[config.mk]
export PLATFORM = asap7
export DESIGN_NAME = pipeline_stall_controller_flat
export DESIGN_NICKNAME = d
export VERILOG_FILES = /design/src/rtl/pipeline_stall_controller_pkg.sv /design/src/rtl/pipeline_stall_controller_if.sv /design/src/rtl/pipeline_stall_controller_stage_reg.sv /design/src/rtl/pipeline_stall_controller.sv /design/src/flat_wrapper.sv
export SDC_FILE = /design/constraint.sdc
export NUM_CORES = 1
export LEC_CHECK = 0
export BUFFER_PORTS_ARGS = -buffer_cell BUFx2_ASAP7_75t_R
export CORE_MARGIN = 2.5
export CORE_UTILIZATION = 59
export CORNER = TC
export DETAILED_ROUTE_END_ITERATION = 6
export PLACE_DENSITY = 0.95
export SETUP_SLACK_MARGIN = 40.0
export SLEW_MARGIN = 20
export SYNTH_ARGS = -nofsm -noshare
export SYNTH_HDL_FRONTEND = slang
export SYNTH_HIERARCHICAL = 1
export SYNTH_MINIMUM_KEEP_SIZE = 0
export SYNTH_SLANG_ARGS = --single-unit
[constraint.sdc]
# times in ps, capacitances in fF
create_clock -name clk -period 440 [get_ports clk]
set_input_delay 22 -clock clk [delete_from_list [all_inputs] [get_ports clk]]
set_output_delay 22 -clock clk [all_outputs]
set_load 1 [all_outputs]
[src/rtl/pipeline_stall_controller_pkg.sv]
// Shared types and constants for the four-stage pipeline stall controller.
package pipeline_ctrl_pkg;

    localparam int MICROCODE_W = 22;
    localparam int INST_DATA_W = 25;

    // Bubbles carry all-zero microcode: no register write, no source reads.
    localparam logic [MICROCODE_W-1:0] NOP_MICROCODE        = '0;
    localparam logic [INST_DATA_W-1:0] NOP_INSTRUCTION_DATA = '0;

    typedef enum logic {
        RUN   = 1'b0,
        STALL = 1'b1
    } stall_state_t;

    // Per-stage register update selection.
    typedef enum logic [1:0] {
        SEL_LOAD   = 2'd0,
        SEL_HOLD   = 2'd1,
        SEL_BUBBLE = 2'd2
    } stage_sel_t;

    typedef struct packed {
        logic                   valid;
        logic [MICROCODE_W-1:0] microcode;
        logic [INST_DATA_W-1:0] instruction_data;
    } stage_t;

    localparam stage_t NOP_STAGE = '{
        valid:            1'b0,
        microcode:        NOP_MICROCODE,
        instruction_data: NOP_INSTRUCTION_DATA
    };

endpackage

[src/rtl/pipeline_stall_controller_if.sv]
// Fetch handshake between the fetch unit (master) and stage s0 (slave).
interface pipeline_stall_controller_if;
    import pipeline_ctrl_pkg::*;

    logic                   fetch_valid;
    logic [MICROCODE_W-1:0] fetch_microcode;
    logic [INST_DATA_W-1:0] fetch_instruction_data;
    logic                   fetch_ready;

    modport master (
        output fetch_valid,
        output fetch_microcode,
        output fetch_instruction_data,
        input  fetch_ready
    );

    modport slave (
        input  fetch_valid,
        input  fetch_microcode,
        input  fetch_instruction_data,
        output fetch_ready
    );

endinterface

[src/rtl/pipeline_stall_controller_stage_reg.sv]
// One pipeline stage register: load a new value, hold, or take a bubble.
module pipeline_stage_reg
    import pipeline_ctrl_pkg::*;
(
    input  logic       clk,
    input  logic       rst,
    input  stage_sel_t sel,
    input  stage_t     d,
    output stage_t     q
);

    // Stage contents update on each edge according to sel; reset empties the stage.
    always_ff @(posedge clk) begin
        // NOTE: non-blocking assignment so every stage samples its neighbour's pre-edge value.
        if (rst) begin
            q <= NOP_STAGE;
        end else begin
            unique case (sel)
                SEL_LOAD:   q <= d;
                SEL_HOLD:   q <= q;
                SEL_BUBBLE: q <= NOP_STAGE;
                default:    q <= NOP_STAGE;
            endcase
        end
    end

endmodule

[src/rtl/pipeline_stall_controller.sv]
// Four-stage pipeline register owner: advance, dependency stall, branch flush
// and a saturating count of held cycles.
module pipeline_stall_controller
    import pipeline_ctrl_pkg::*;
#(
    parameter int STALL_CYCLES = 3,
    parameter int STALL_CNT_W  = 16
) (
    input  logic                          clk,
    input  logic                          rst,
    pipeline_stall_controller_if.slave    fetch,
    input  logic                          data_dependency,
    input  logic                          flush,
    output logic [MICROCODE_W-1:0]        microcode_s0,
    output logic [MICROCODE_W-1:0]        microcode_s1,
    output logic [MICROCODE_W-1:0]        microcode_s2,
    output logic [MICROCODE_W-1:0]        microcode_s3,
    output logic [INST_DATA_W-1:0]        instruction_data_s0,
    output logic [INST_DATA_W-1:0]        instruction_data_s1,
    output logic [INST_DATA_W-1:0]        instruction_data_s2,
    output logic [INST_DATA_W-1:0]        instruction_data_s3,
    output logic                          valid_s0,
    output logic                          valid_s1,
    output logic                          valid_s2,
    output logic                          valid_s3,
    output logic                          currently_blocked,
    output logic [STALL_CNT_W-1:0]        stall_cycles
);

    localparam int                     CNT_W    = 4;
    localparam logic [CNT_W-1:0]       CNT_ONE  = CNT_W'(1);
    localparam logic [CNT_W-1:0]       CNT_INIT = CNT_W'(STALL_CYCLES - 1);
    localparam logic [STALL_CNT_W-1:0] SC_ONE   = STALL_CNT_W'(1);

    stall_state_t           state_q, state_d;
    logic [CNT_W-1:0]       stall_cnt_q, stall_cnt_d;
    logic [STALL_CNT_W-1:0] stall_cycles_q;
    logic                   count_hold;
    logic                   dep;
    logic                   hold;

    stage_t     stage_q [4];
    stage_t     stage_d [4];
    stage_sel_t sel     [4];
    stage_t     fetch_stage;

    // A dependency only matters when s0 carries a real instruction.
    assign dep  = data_dependency & stage_q[0].valid;
    assign hold = ~flush & ((state_q == STALL) | ((state_q == RUN) & dep));

    assign fetch.fetch_ready = ~rst & ~flush & (state_q == RUN) & ~dep;

    // Stage data paths and per-stage load/hold/bubble selection.
    always_comb begin
        // NOTE: every output of this block gets a default first so no latch is inferred.
        fetch_stage = NOP_STAGE;
        if (fetch.fetch_valid) begin
            fetch_stage.valid            = 1'b1;
            fetch_stage.microcode        = fetch.fetch_microcode;
            fetch_stage.instruction_data = fetch.fetch_instruction_data;
        end
        stage_d[0] = fetch_stage;
        stage_d[1] = stage_q[0];
        stage_d[2] = stage_q[1];
        stage_d[3] = stage_q[2];
        sel[0]     = SEL_LOAD;
        sel[1]     = SEL_LOAD;
        sel[2]     = SEL_LOAD;
        sel[3]     = SEL_LOAD;
        if (flush) begin
            sel[0] = SEL_BUBBLE;
            sel[1] = SEL_BUBBLE;
        end else if (hold) begin
            sel[0] = SEL_HOLD;
            sel[1] = SEL_BUBBLE;
        end
    end

    for (genvar i = 0; i < 4; i++) begin : g_stage
        pipeline_stage_reg u_stage (
            .clk (clk),
            .rst (rst),
            .sel (sel[i]),
            .d   (stage_d[i]),
            .q   (stage_q[i])
        );
    end

    // Stall FSM next state: flush overrides both a new dependency and an ongoing stall.
    always_comb begin
        state_d     = state_q;
        stall_cnt_d = stall_cnt_q;
        count_hold  = 1'b0;
        if (flush) begin
            state_d     = RUN;
            stall_cnt_d = '0;
        end else begin
            unique case (state_q)
                RUN: begin
                    if (dep) begin
                        state_d     = STALL;
                        stall_cnt_d = CNT_INIT;
                        count_hold  = 1'b1;
                    end
                end
                STALL: begin
                    count_hold = 1'b1;
                    if (stall_cnt_q == CNT_ONE) begin
                        state_d = RUN;
                    end else begin
                        stall_cnt_d = stall_cnt_q - CNT_ONE;
                    end
                end
                default: state_d = RUN;
            endcase
        end
    end

    // FSM state, stall countdown and saturating held-cycle counter.
    always_ff @(posedge clk) begin
        if (rst) begin
            state_q        <= RUN;
            stall_cnt_q    <= '0;
            stall_cycles_q <= '0;
        end else begin
            state_q     <= state_d;
            stall_cnt_q <= stall_cnt_d;
            if (count_hold && (stall_cycles_q != '1)) begin
                stall_cycles_q <= stall_cycles_q + SC_ONE;
            end
        end
    end

    assign currently_blocked = (state_q == STALL);
    assign stall_cycles      = stall_cycles_q;

    assign microcode_s0        = stage_q[0].microcode;
    assign microcode_s1        = stage_q[1].microcode;
    assign microcode_s2        = stage_q[2].microcode;
    assign microcode_s3        = stage_q[3].microcode;
    assign instruction_data_s0 = stage_q[0].instruction_data;
    assign instruction_data_s1 = stage_q[1].instruction_data;
    assign instruction_data_s2 = stage_q[2].instruction_data;
    assign instruction_data_s3 = stage_q[3].instruction_data;
    assign valid_s0            = stage_q[0].valid;
    assign valid_s1            = stage_q[1].valid;
    assign valid_s2            = stage_q[2].valid;
    assign valid_s3            = stage_q[3].valid;

endmodule

[src/flat_wrapper.sv]
// flat-port wrapper written by rule: the top's interface ports become plain ports
module pipeline_stall_controller_flat import pipeline_ctrl_pkg::*;
#(
    parameter int STALL_CYCLES = 3,
    parameter int STALL_CNT_W  = 16
)
  (clk, rst, data_dependency, flush, microcode_s0, microcode_s1, microcode_s2, microcode_s3, instruction_data_s0, instruction_data_s1, instruction_data_s2, instruction_data_s3, valid_s0, valid_s1, valid_s2, valid_s3, currently_blocked, stall_cycles, fetch_fetch_valid, fetch_fetch_microcode, fetch_fetch_instruction_data, fetch_fetch_ready);
  pipeline_stall_controller_if fetch_i ();
  input  logic clk;
  input  logic rst;
  input  logic data_dependency;
  input  logic flush;
  output logic [MICROCODE_W-1:0] microcode_s0;
  output logic [MICROCODE_W-1:0] microcode_s1;
  output logic [MICROCODE_W-1:0] microcode_s2;
  output logic [MICROCODE_W-1:0] microcode_s3;
  output logic [INST_DATA_W-1:0] instruction_data_s0;
  output logic [INST_DATA_W-1:0] instruction_data_s1;
  output logic [INST_DATA_W-1:0] instruction_data_s2;
  output logic [INST_DATA_W-1:0] instruction_data_s3;
  output logic valid_s0;
  output logic valid_s1;
  output logic valid_s2;
  output logic valid_s3;
  output logic currently_blocked;
  output logic [STALL_CNT_W-1:0] stall_cycles;
  input wire logic [$bits(fetch_i.fetch_valid)-1:0] fetch_fetch_valid;
  input wire logic [$bits(fetch_i.fetch_microcode)-1:0] fetch_fetch_microcode;
  input wire logic [$bits(fetch_i.fetch_instruction_data)-1:0] fetch_fetch_instruction_data;
  output wire logic [$bits(fetch_i.fetch_ready)-1:0] fetch_fetch_ready;
  assign fetch_i.fetch_valid = fetch_fetch_valid;
  assign fetch_i.fetch_microcode = fetch_fetch_microcode;
  assign fetch_i.fetch_instruction_data = fetch_fetch_instruction_data;
  assign fetch_fetch_ready = fetch_i.fetch_ready;
  pipeline_stall_controller #(.STALL_CYCLES(STALL_CYCLES), .STALL_CNT_W(STALL_CNT_W)) u_core (.clk(clk), .rst(rst), .fetch(fetch_i), .data_dependency(data_dependency), .flush(flush), .microcode_s0(microcode_s0), .microcode_s1(microcode_s1), .microcode_s2(microcode_s2), .microcode_s3(microcode_s3), .instruction_data_s0(instruction_data_s0), .instruction_data_s1(instruction_data_s1), .instruction_data_s2(instruction_data_s2), .instruction_data_s3(instruction_data_s3), .valid_s0(valid_s0), .valid_s1(valid_s1), .valid_s2(valid_s2), .valid_s3(valid_s3), .currently_blocked(currently_blocked), .stall_cycles(stall_cycles));
endmodule
# After elaboration in Yosys (flattened, before gate mapping)
# Cells that the tools add are included.
[totals] ff_bits=213 inputBits=52 elab_cells=52
[classes] add_sub_neg=2 n_eq_ne=6 mux=13 bitwise=11 reduce_logical=5
[op_table] operator="$pmux W48 S2" n=2
[op_table] operator="$mux W48" n=1
[op_table] operator="$add A16 B1 Y16 const B" n=1
[op_table] operator="$ne A16 B16 Y1 const B" n=1
[op_table] operator="$mux W4" n=3
[op_table] operator="$pmux W4 S2" n=1
[op_table] operator="$and A1 B1 Y1" n=6
[op_table] operator="$eq A2 B1 Y1 const B" n=2
[op_table] operator="$eq A4 B1 Y1 const B" n=1
[op_table] operator="$logic_not A2 Y1" n=2
[op_table] operator="$not A1 Y1" n=4
[op_table] operator="$pmux W1 S2" n=2
[op_table] operator="$sub A4 B1 Y4 const B" n=1
[op_table] operator="$mux W1" n=3
[op_table] operator="$mux W3" n=1
[op_table] operator="$ne A2 B1 Y1 const B" n=1
[op_table] operator="$ne A2 B2 Y1 const B" n=1
[op_table] operator="$reduce_and A2 Y1" n=1
[op_table] operator="$reduce_or A2 Y1" n=1
[op_table] operator="$logic_and A1 B1 Y1" n=1
[op_table] operator="$or A1 B1 Y1" n=1

# Depth between registers and ports, before layout
# Gate-level depths: netlist of run 1.
[depth] depth_word=8 ltp_mapped=9 depth_no_buf=7

# Cells and area by module
# The synthesis of run 1 kept the hierarchy.
[by_module_without_submodules] mod="pipeline_stage_reg" n_inst=4 cells_each=257 area_per_inst_um2=31.012 seq_area_each_um2=13.997
[by_module_without_submodules] mod="pipeline_stall_controller" n_inst=1 cells_each=181 area_per_inst_um2=20.587 seq_area_each_um2=6.124

# Worst setup path before layout of run 1
# No wires, ideal clock.
[synth_path] path_type="register -> register" from="reg u_core.stall_cycles_q[6] (netlist: u_core/stall_cycles[6])" to="reg u_core.stall_cycles_q[15] (netlist: u_core/stall_cycles[15])" arrival_ps=258.3 required_ps=419.2 slack_ps=160.8 stages_incl_launch_ff=6 n_path_buf=0 period_less_slack_ps=279.2 path_cell_list="DFFHQNx1 > OR4x1 > OR2x2 > OR5x1 > OR5x1 > AOI21x1"
[synth_between] elab_chain_cells=2 elab_cells_between_ends=3 classes_between="add/sub: 1; eq/ne: 1; reduce/logical: 1"
[synth_rtl] element="start, declared" line_no="pipeline_stall_controller.sv:37" source="logic [STALL_CNT_W-1:0] stall_cycles_q;"
[synth_rtl] element="start signal, assigned" line_no="pipeline_stall_controller.sv:129" source="stall_cycles_q <= stall_cycles_q + SC_ONE;"
[synth_rtl] element="branches (longest 2 deep; another with $add A16 B1 Y16)"
# Parallel ways; which one is timed is not known.
# A chain may end at the register's enable or synchronous reset.

==> results of run 1 <==
how the worst min path moves through the flow:
stage	to	slack [ps]	startpoint	cells after the start
2_1_floorplan	u_core/stall_cycles[15]	17	rst	1
3_3_place_gp	u_core/stall_cycles[15]	56	rst	2
3_5_place_dp	u_core/stall_cycles[15]	58	u_core/stall_cycles[15]	1
4_1_cts	u_core/g_stage[0].u_stage/q[17]	0.1	fetch_fetch_instruction_data[17]	5
5_1_grt	u_core/stall_cnt_q[2]	9	flush	5
6_report	u_core/stall_cnt_q[2]	12	flush	5
power by group through the flow:
stage,Combinational [W],Sequential [W],Clock [W]
after floorplan,0.0000634,0.000602,0
after global placement,0.0000708,0.000602,0
after detailed placement,0.0000715,0.000602,0
after CTS,0.0000866,0.000583,0.000481
after global routing,0.0000946,0.000582,0.000499
final,0.0000906,0.000583,0.000480
cells in the mapped netlist, drive strengths merged:
cell	count	share of area [%]
AOI211	2	0.24
BUF	67	4.4
AND4	4	0.28
OR3	1	0.060
XNOR2	7	0.78
INV	221	6.8
NAND2	3	0.22
AO21	5	0.31
AOI21	3	0.24
DFFHQN	213	43
AND3	8	0.49
OAI21	1	0.081
NOR2	12	0.73
OR4	9	0.66
TIELO	1	0.030
XOR2	1	0.11
OR2	5	0.30
OA211	5	0.40
AND2	441	27
AO221	1	0.10
OR5	2	0.16
NOR3	2	0.22
OA21	195	14
critical path, delay by kind of cell (launching register included):
kind                   cells  cell delay [ps]
buffers and inverters      4              138
AO/OA/AOI/OAI              2               57
flip-flops                 1               49
AND/OR/NAND/NOR            2               64
layout make-up:
cell class | instances | area share [%]
Multi-Input combinational cell | 707 | 37.7
Sequential cell | 213 | 35.3
Timing Repair Buffer | 371 | 15.5
Inverter | 221 | 5.56
Clock buffer | 44 | 3.70
Tap cell | 114 | 1.89
Tie cell | 14 | 0.348
Clock inverter | 2 | 0.0828
sequential cells by signal, indices dropped and copies added, names as in the netlist:
register,count
u_core/g_stage.u_stage/q,192
u_core/stall_cycles,16
u_core/stall_cnt_q,4
u_core/currently_blocked,1
cell families after synthesis:
family | after synthesis
buffers and inverters | 288
AO/OA/AOI/OAI | 212
flip-flops | 213
XOR/XNOR | 8
other | 1
AND/OR/NAND/NOR | 487
through the flow:
step	total power (W)	utilization, %	std cells
finish	0.00115	73.3	1686
global placement	0.000673	67.4	1536
floorplan	0.000665	-	1222
CTS	0.00115	73.2	1684
global route	0.00118	73.3	1686
detailed placement	0.000674	67.4	1536
metal layers:
metal / vias to the layer above / track usage [%] / part of all wire (%)
M5: 2 / 2.51 / 4.4
M6: 2 / 0 / 0
M3: 703 / 20.5 / 49
M7: - / 0 / 0
M2: 5356 / 19.8 / 35
M1: 4293 / - / -
M4: 189 / 4.46 / 12
repair_timing:
| item | CTS | global route |
|---|---|---|
| resized for setup | 0 | 0 |
| hold buffers | 102 | 2 |
| endpoints found under the hold margin | 56 | 2 |
==> impl_metrics.env, run 1 <==
export IMPL_m3_length_um=1760
export IMPL_grt_max_degree=49
export IMPL_fillers=1064
export IMPL_mostFrequentLayoutCells="441 x AND2x2, 373 x BUFx2, 217 x INVx1"
export IMPL_slew_headroom_pct=52.9
export IMPL_maxCapViolCount=0
export IMPL_overflow=0
export IMPL_fin_tns_setup_ps=0
export IMPL_seq_area_frac_synth_pct=42.9
export IMPL_postCtsSetupBuffers=0
export IMPL_cts_max_level=1
export IMPL_cts_max_path_buffers=3
export IMPL_routed_wl_um=3610
export IMPL_ys_seq_elements=213
export IMPL_dp_worst_setup_slack_ps=126
export IMPL_seq_power_share_pct=50.5
export IMPL_slew_violations=0
export IMPL_wl_m4_um=421
export IMPL_synth_comb_area_leader="simple AND/OR/NAND/NOR gates"
export IMPL_hold_path_class="in -> reg"
export IMPL_power_density_mw_per_mm2=6560
export IMPL_crit_path_start="u_core/g_stage[0].u_stage/q[47]"
export IMPL_yosys_area_share_simple_pct=29.8
export IMPL_via_count=10500
export IMPL_wl_m2_um=1270
export IMPL_multi_input_area_sq_um=66.3
export IMPL_clk_latency_ps=96
export IMPL_timing_rr_end="u_core/g_stage[0].u_stage/q[31]"
export IMPL_num_antenna_cells=0
export IMPL_cts_buffers_inserted=25
export IMPL_p_sw_w=0.000254
export IMPL_final_nets=1605
export IMPL_synth_compound_area_share_pct=15.1
export IMPL_cp_required_ps=529
export IMPL_place_area_sq_um=162
export IMPL_status="completed"
export IMPL_worst_clock_skew_ps=6.83
export IMPL_reg2reg_slack_ps=104
export IMPL_routed_via_density=6.25
export IMPL_syn_cell_area_sq_um=145
export IMPL_comb_power_share_pct=7.9
export IMPL_final_common_cell="AND2x2"
export IMPL_rsz0062_at_grt="false"
export IMPL_synth_distinct_cells=30
export IMPL_setup_worst_path_end="u_core/g_stage[0].u_stage/q[31]"
export IMPL_antenna_left=0
export IMPL_hold_slack_ps=12.4
export IMPL_setup_slack_ps=104
export IMPL_remaining_drc_errors=0
export IMPL_core_sq_um=240
export IMPL_die_area_sq_um=427
export IMPL_leakage_nw=198
export IMPL_seq_area_sq_um=62.1
export IMPL_worstMarginPinSlew_ps=151
export IMPL_cts_tree="done"
export IMPL_endpoint_kind="register"
export IMPL_peakVddDrop_mv=3.54
export IMPL_fmax_mhz=2980
export IMPL_cp_arrival_ps=425
export IMPL_cts_root_buf="BUFx4"
export IMPL_crit_path_top_delay_cell="INVx3"
export IMPL_min_period_ps=336
export IMPL_initialDrtViolationCount=224
export IMPL_startpoint_type="register"
export IMPL_place_hpwl_um=2600
export IMPL_netlist_instances=1209
export IMPL_critical_path_class="reg -> reg"
export IMPL_crit_path_cell_trace="INVx1 > NAND2x2 > AO21x2 > INVx1 > BUFx3 > INVx3 > AND2x2 > OA21x2"
export IMPL_avgSynthCellArea_sq_um=0.120
export IMPL_cpPeakStageDelay_ps=50
export IMPL_num_io_pins=262
export IMPL_syn2layout_area_growth_pct=21.7
export IMPL_cts_sinks=213
export IMPL_setup_violations_final=0
export IMPL_path_clk_slew_ps=16
export IMPL_start_util_pct=60.2
export IMPL_switching_share_pct=22.0
export IMPL_yosysWarningCount=37
export IMPL_cp_max_fo=48
export IMPL_die_height_um=20.7
export IMPL_wl_per_cell_um=2.14
export IMPL_io_buffers=261
export IMPL_r2r_start="u_core/g_stage[0].u_stage/q[47]"
export IMPL_grt_pass1_wl_um=5440
export IMPL_period_share_pct=76.4
export IMPL_p_int_w=0.000900
export IMPL_num_rows=57
export IMPL_postLayoutCellArea_sq_um=176
export IMPL_p_clk_share_pct=41.6
export IMPL_dr_pass1_iters=4
export IMPL_crit_top_cell="INVx1"
export IMPL_grt_pass1_vias=9934
export IMPL_grt_util_all_layers_pct=9.75
export IMPL_yosys_area_share_adder_pct=0
export IMPL_drive_above_1_share_pct=68.7
export IMPL_hold_violations=0
export IMPL_gp_congestion=0.579
export IMPL_r2r_cells=8
export IMPL_synth_xor_area_share_pct=0.887
export IMPL_die_x_um=20.7
Power figures use the tool's default switching activity.
==> run 2, diff against run 1 <==
--- a/config.mk
+++ b/config.mk
@@ -7,10 +7,10 @@
 export LEC_CHECK = 0
 export BUFFER_PORTS_ARGS = -buffer_cell BUFx2_ASAP7_75t_R
 export CORE_MARGIN = 2.5
-export CORE_UTILIZATION = 59
+export CORE_UTILIZATION = 55
 export CORNER = TC
 export DETAILED_ROUTE_END_ITERATION = 6
-export PLACE_DENSITY = 0.95
+export PLACE_DENSITY = 0.94
 export SETUP_SLACK_MARGIN = 40.0
 export SLEW_MARGIN = 20
 export SYNTH_ARGS = -nofsm -noshare
==> constraint.sdc (replaced) <==
# times in ps, capacitances in fF
create_clock -name clk -period 310 [get_ports clk]
set_input_delay 15.5 -clock clk [delete_from_list [all_inputs] [get_ports clk]]
set_output_delay 15.5 -clock clk [all_outputs]
set_load 1 [all_outputs]
==> run 2 against run 1 <==
  * Hold slack worse by 2.5 ps
  * Core utilization down 4.1 points
  * Sequential cell count unchanged
  * Register-to-register slack worse by 64 ps
  * Clock power up 40%
  * First-iteration DRC count down 27%
  * Critical endpoint is now u_core/stall_cycles[14]
  * Die area up 5.5%
  * Via count down 0.83%
  * Largest cell class unchanged
  * Maximum frequency up 24%
  * Combinational power up 43%
  * Sequential share of layout area down 0.40 points
  * Routed wire length up 2.1%
==> impl_metrics.env, run 2 (synthesis gave the netlist of run 1 again) <==
export IMPL_status="completed"
export IMPL_p_clk_share_pct=41.1
export IMPL_routed_via_density=6.11
export IMPL_slew_headroom_pct=50.3
export IMPL_crit_path_cell_trace="OR4x1 > BUFx3 > AOI211x1 > AND2x2 > AND3x1 > OA21x2"
export IMPL_antenna_left=0
export IMPL_endpoint_kind="register"
export IMPL_mostFrequentLayoutCells="441 x AND2x2, 372 x BUFx2, 215 x INVx1"
export IMPL_num_io_pins=262
export IMPL_fmax_mhz=3700
export IMPL_cp_num_cells=6
export IMPL_seq_power_share_pct=50.9
export IMPL_cp_arrival_ps=350
export IMPL_cp_max_fo=6
export IMPL_maxCapViolCount=0
export IMPL_wl_per_cell_um=2.15
export IMPL_switching_share_pct=22.1
export IMPL_die_area_sq_um=450
export IMPL_cts_buffers_inserted=26
export IMPL_rsz0062_at_grt="false"
export IMPL_start_util_pct=56.2
export IMPL_leakage_nw=202
export IMPL_final_common_cell="AND2x2"
export IMPL_cts_tree="done"
export IMPL_p_int_w=0.00127
export IMPL_place_hpwl_um=2650
export IMPL_hold_path_class="in -> reg"
export IMPL_hp_start="fetch_fetch_microcode[16]"
export IMPL_r2r_cells=6
export IMPL_routed_wl_um=3680
export IMPL_num_rows=59
export IMPL_crit_path_top_delay_cell="DFFHQNx1"
export IMPL_path_buf_inv=1
export IMPL_fillers=1135
export IMPL_r2r_start="u_core/stall_cycles[0]"
export IMPL_setup_violations_final=0
export IMPL_overflow=0
export IMPL_worst_clock_skew_ps=6.69
export IMPL_period_share_pct=87.2
export IMPL_grt_pass1_vias=9864
export IMPL_cts_max_path_buffers=3
export IMPL_wl_m2_um=1280
export IMPL_cp_required_ps=390
export IMPL_grt_pass1_wl_um=5500
export IMPL_worstHoldEndpoint="u_core/g_stage[0].u_stage/q[41]"
export IMPL_comb_power_share_pct=8.0
export IMPL_place_area_sq_um=162
export IMPL_final_nets=1628
export IMPL_drive_above_1_share_pct=69.4
export IMPL_core_sq_um=257
export IMPL_die_height_um=21.2
export IMPL_via_count=10500
export IMPL_cts_root_buf="BUFx4"
export IMPL_gp_congestion=0.554
export IMPL_cts_sinks=213
export IMPL_io_buffers=261
export IMPL_min_period_ps=270
export IMPL_num_antenna_cells=0
export IMPL_remaining_drc_errors=0
export IMPL_syn2layout_area_growth_pct=23.1
export IMPL_largest_reg_flops=192
export IMPL_grt_max_degree=49
export IMPL_grt_util_all_layers_pct=9.41
export IMPL_slew_violations=0
export IMPL_p_sw_w=0.000359
export IMPL_path_delay_family="simple AND/OR/NAND/NOR gates"
export IMPL_critical_path_class="reg -> reg"
export IMPL_dr_pass1_iters=4
export IMPL_m3_length_um=1800
export IMPL_timing_rr_end="u_core/stall_cycles[14]"
export IMPL_reg2reg_slack_ps=40
export IMPL_cts_max_level=1
export IMPL_power_density_mw_per_mm2=9140
export IMPL_min_delay_path_depth=6
export IMPL_postLayoutCellArea_sq_um=178
export IMPL_path_clk_slew_ps=15
export IMPL_hold_violations=0
export IMPL_startpoint_type="register"
export IMPL_seq_area_sq_um=62.1
export IMPL_die_x_um=21.2
export IMPL_fin_tns_setup_ps=0
export IMPL_peakVddDrop_mv=6.78
export IMPL_multi_input_area_sq_um=66.4
export IMPL_cpPeakStageDelay_ps=61
export IMPL_wl_m4_um=404
export IMPL_clk_latency_ps=97
export IMPL_initialDrtViolationCount=164
export IMPL_worstMarginPinSlew_ps=159
export IMPL_regMostFlops="u_core/g_stage.u_stage/q"
-- run 2: timing repair --
| item | CTS | global route |
|---|---|---|
| setup endpoints to repair | 37 | 56 |
| pin swaps | 1 | 4 |
| resized for setup | 1 | 5 |
| endpoints found under the hold margin | 61 | 1 |
| hold buffers | 104 | 1 |
| setup buffers | 5 | 11 |
-- run 2: power by group through the flow --
stage               registers (W)  clock network, W   logic, W
finish                   0.000828          0.000670   0.000130
global route             0.000827          0.000702   0.000136
CTS                      0.000828          0.000675   0.000124
detailed placement       0.000854                 0   0.000102
global placement         0.000854                 0   0.000101
floorplan                0.000854                 0  0.0000900
-- run 2: how the worst max path moves through the flow --
stage / start / to / slack [ps]
after global routing: u_core/stall_cycles[0] / u_core/stall_cycles[14] / 35
after detailed placement: u_core/stall_cycles[7] / u_core/stall_cycles[15] / 27
after global placement: u_core/stall_cycles[1] / u_core/stall_cycles[15] / 31
after floorplan: u_core/stall_cycles[5] / u_core/stall_cycles[15] / 34
final: u_core/stall_cycles[0] / u_core/stall_cycles[14] / 40
after CTS: u_core/g_stage[0].u_stage/q[47] / fetch_fetch_ready / 41
-- run 2: metal layers --
layer | track usage, % | share of wire [%]
M3 | 20.0 | 49
M2 | 18.8 | 35
M6 | 0 | 0
M5 | 2.84 | 5.4
M4 | 4.07 | 11
M7 | 0 | 0
-- run 2: cell type report --
| class | instances | share of cell area (%) |
|---|---|---|
| clock buffers | 44 | 3.59 |
| clock inverters | 2 | 0.0983 |
| inverters | 221 | 5.53 |
| multi-input cells | 707 | 37.3 |
| flip-flops and latches | 213 | 34.9 |
| well taps | 118 | 1.93 |
| tie cells | 14 | 0.344 |
| repair buffers | 393 | 16.4 |
-- run 2: worst min-delay path, stage by stage --
cell    delay (ps)
BUFx2           15
BUFx2           17
BUFx2           17
AND2x2          17
AND2x2          17
OA21x2          22
-- run 2: metrics by stage --
step | total power [W] | hold WS [ps] | cells | util (%) | worst slack [ps]
floorplan | 0.000944 | 10.2 | 1222 | - | 33.7
global placement | 0.000955 | 47.1 | 1545 | 63.1 | 30.8
detailed placement | 0.000956 | 47.7 | 1545 | 63.1 | 26.7
CTS | 0.00163 | 0.254 | 1700 | 68.8 | 40.9
global route | 0.00166 | 3.56 | 1712 | 69.2 | 34.6
finish | 0.00163 | 9.88 | 1712 | 69.2 | 39.7
==> run 3, diff against run 2 <==
--- a/config.mk
+++ b/config.mk
@@ -6,15 +6,12 @@
 export NUM_CORES = 1
 export LEC_CHECK = 0
 export BUFFER_PORTS_ARGS = -buffer_cell BUFx2_ASAP7_75t_R
-export CORE_MARGIN = 2.5
-export CORE_UTILIZATION = 55
+export CORE_UTILIZATION = 52
 export CORNER = TC
 export DETAILED_ROUTE_END_ITERATION = 6
-export PLACE_DENSITY = 0.94
+export PLACE_DENSITY = 0.93
 export SETUP_SLACK_MARGIN = 40.0
 export SLEW_MARGIN = 20
 export SYNTH_ARGS = -nofsm -noshare
 export SYNTH_HDL_FRONTEND = slang
-export SYNTH_HIERARCHICAL = 1
-export SYNTH_MINIMUM_KEEP_SIZE = 0
 export SYNTH_SLANG_ARGS = --single-unit
==> run 3 against run 2 <==
  * Core utilization grew 2.8 points
  * First-iteration DRC count increased by 16%
  * Combinational power decreased by 10%
  * Routed wire length fell by 23%
  * Critical path type is now reg -> out
==> impl_metrics.env, run 3 <==
export IMPL_cp_required_ps=295
export IMPL_ys_seq_elements=213
export IMPL_path_delay_family="flip-flops"
export IMPL_final_common_cell="BUFx2"
export IMPL_crit_path_top_delay_cell="DFFHQNx1"
export IMPL_cp_max_fo=25
export IMPL_seq_area_frac_synth_pct=58.4
export IMPL_utilization_pct=72.1
export IMPL_die_x_um=16.3
export IMPL_remaining_drc_errors=0
export IMPL_synth_distinct_cells=28
export IMPL_grt_pass1_wl_um=4190
export IMPL_netlist_instances=796
export IMPL_final_nets=1267
export IMPL_die_height_um=16.3
export IMPL_routed_wl_um=2840
export IMPL_synthMostInstantiatedCell="INVx1"
export IMPL_cts_tree="done"
export IMPL_io_buffers=261
export IMPL_cts_max_path_buffers=3
export IMPL_dr_pass1_iters=4
export IMPL_fin_tns_setup_ps=0
export IMPL_avgSynthCellArea_sq_um=0.134
export IMPL_synth_fp_nets=848
export IMPL_largest_reg_flops=192
export IMPL_wl_per_cell_um=2.14
export IMPL_min_delay_path_depth=6
export IMPL_cts_root_buf="BUFx4"
export IMPL_leakage_nw=140
export IMPL_gp_congestion=0.551
export IMPL_worstMarginPinSlew_ps=228
export IMPL_dp_cells=1128
export IMPL_status="completed"
export IMPL_grt_pass1_vias=8217
export IMPL_place_hpwl_um=1770
export IMPL_cts_buffers_inserted=24
export IMPL_reg2reg_slack_ps=41
export IMPL_yosysWarningCount=1
export IMPL_num_io_pins=262
export IMPL_initialDrtViolationCount=190
export IMPL_cp_arrival_ps=259
export IMPL_synthTopCellsByCount="217 x INVx1, 213 x DFFHQNx1, 103 x NOR2x1"
export IMPL_via_count=8566
export IMPL_peakVddDrop_mv=4.11
export IMPL_fillers=765
export IMPL_rsz0062_at_grt="true"
export IMPL_fmax_mhz=3650
export IMPL_num_antenna_cells=0
export IMPL_start_util_pct=53.1
export IMPL_hold_violations=0
export IMPL_period_share_pct=88.4
export IMPL_worst_clock_skew_ps=8.62
export IMPL_cts_sinks=213
export IMPL_cts_max_level=1
export IMPL_path_buf_inv=3
export IMPL_antenna_left=0
export IMPL_slew_headroom_pct=28.6
export IMPL_grt_util_all_layers_pct=12.4
export IMPL_regMostFlops="u_core.g_stage.u_stage.q"
export IMPL_clk_latency_ps=97
export IMPL_overflow=0
export IMPL_path_clk_slew_ps=16
export IMPL_syn2layout_area_growth_pct=35.7
export IMPL_mostFrequentLayoutCells="411 x BUFx2, 216 x INVx1, 213 x DFFHQNx1"
export IMPL_wl_m4_um=332
export IMPL_startpoint_type="register"
export IMPL_routed_via_density=6.46
export IMPL_fin_cells=1326
export IMPL_hold_path_class="in -> reg"
export IMPL_critical_path_class="reg -> out"
export IMPL_core_sq_um=200
export IMPL_wl_m2_um=817
export IMPL_synthFlopType="DFFHQNx1"
export IMPL_synth_top_area_share_pct=58.4
export IMPL_maxCapViolCount=0
export IMPL_ys_top_cells_by_area="DFFHQNx1 58%, INVx1 8.9%, NOR2x1 8.5%, AO32x1 5.2%, AND2x2 4.5%"
export IMPL_min_period_ps=274
export IMPL_r2r_cells=5
export IMPL_async_flop_share_pct=0
export IMPL_timing_rr_end="u_core.stall_cycles[1]"
export IMPL_power_density_mw_per_mm2=10700
export IMPL_hp_start="flush"
export IMPL_grt_max_degree=55
export IMPL_cpPeakStageDelay_ps=55
export IMPL_drive_above_1_share_pct=45.2
export IMPL_r2r_start="u_core.stall_cycles[3]"
export IMPL_worstHoldEndpoint="u_core.stall_cycles[14]"
export IMPL_m3_length_um=1440
export IMPL_slew_violations=0
export IMPL_die_area_sq_um=266
export IMPL_syn_cell_area_sq_um=106
export IMPL_synth_area_leader_cell="DFFHQNx1"
export IMPL_crit_path_cell_trace="OA21x2 > BUFx12f > NAND2x1 > INVx1 > BUFx2"
export IMPL_num_rows=52
export IMPL_setup_violations_final=0
export IMPL_endpoint_kind="primary output"
-- run 3: cell families (layout without fill, tap and decap cells) --
kind of cell / after synthesis / count (layout) / synth area share (%)
buffers and inverters: 265 / 691 / 12.3
flip-flops: 213 / 213 / 58.4
AND/OR/NAND/NOR: 242 / 242 / 20.2
XOR/XNOR: 3 / 3 / 0.453
AO/OA/AOI/OAI: 73 / 73 / 8.58
-- run 3: cell type report --
cell class / instances / area, sq um / share of cell area, %
flip-flops and latches: 213 / 62.1 / 43.1
repair buffers: 441 / 33.1 / 22.9
multi-input cells: 318 / 31.2 / 21.6
inverters: 217 / 9.51 / 6.59
clock buffers: 32 / 5.28 / 3.66
well taps: 104 / 3.03 / 2.10
clock inverters: 1 / 0.0729 / 0.0505
-- run 3: worst register-to-register path: cells and delay by family (launching register included) --
family,cells,stage delay [ps]
DFF,1,55
and+or+nand+nor,4,166
xor gates and xnor gates,1,34
-- run 3: how the worst max path moves through the flow --
stage                     cells after the start  slack, ps                       to                             from
final                                         5         36        fetch_fetch_ready  u_core.g_stage[0].u_stage.q[47]
after global routing                          5         27        fetch_fetch_ready  u_core.g_stage[0].u_stage.q[47]
after CTS                                     5         37        fetch_fetch_ready  u_core.g_stage[0].u_stage.q[47]
after detailed placement                      5         29   u_core.stall_cycles[3]          u_core.stall_cycles[11]
after global placement                        5         36   u_core.stall_cycles[3]          u_core.stall_cycles[11]
after floorplan                               6         36  u_core.stall_cycles[15]           u_core.stall_cycles[8]
-- run 3: report_power, final --
| part | switching, W | total [W] | internal [W] |
|---|---|---|---|
| clock network | 0.000272 | 0.000596 | 0.000324 |
| logic | 0.0000581 | 0.000117 | 0.0000589 |
| registers | 0.00000462 | 0.000833 | 0.000828 |
-- run 3: through the flow --
| step | instance area [sq um] | setup WS (ps) | hold WS (ps) | total power, W |
|---|---|---|---|---|
| after detailed placement | 126 | 29.2 | 52.5 | 0.000939 |
| after global routing | 144 | 26.6 | 1.34 | 0.00158 |
| after floorplan | 106 | 35.9 | 39.0 | 0.000913 |
| after CTS | 143 | 37.3 | 4.35 | 0.00154 |
| final | 144 | 35.9 | 5.47 | 0.00155 |
| after global placement | 126 | 36.4 | 51.6 | 0.000938 |
-- run 3: repair_timing --
| action | in CTS | in global routing |
|---|---|---|
| endpoints found under the hold margin | 87 | 0 |
| pin swaps | 2 | 3 |
| gates cloned | 0 | 1 |
| hold buffers | 149 | 0 |
| endpoints found under the setup margin | 6 | 46 |
| setup buffers | 8 | 7 |
| gates resized for setup | 5 | 4 |
-- run 3: metal layers --
layer / up-vias / share of wire, % / global-route usage [%]
M7: - / 0 / 0
M6: 8 / 0 / 0
M5: 8 / 8.6 / 5.98
M4: 239 / 12 / 2.99
M3: 751 / 51 / 27.7
M2: 4317 / 29 / 23.6
M1: 3243 / - / -
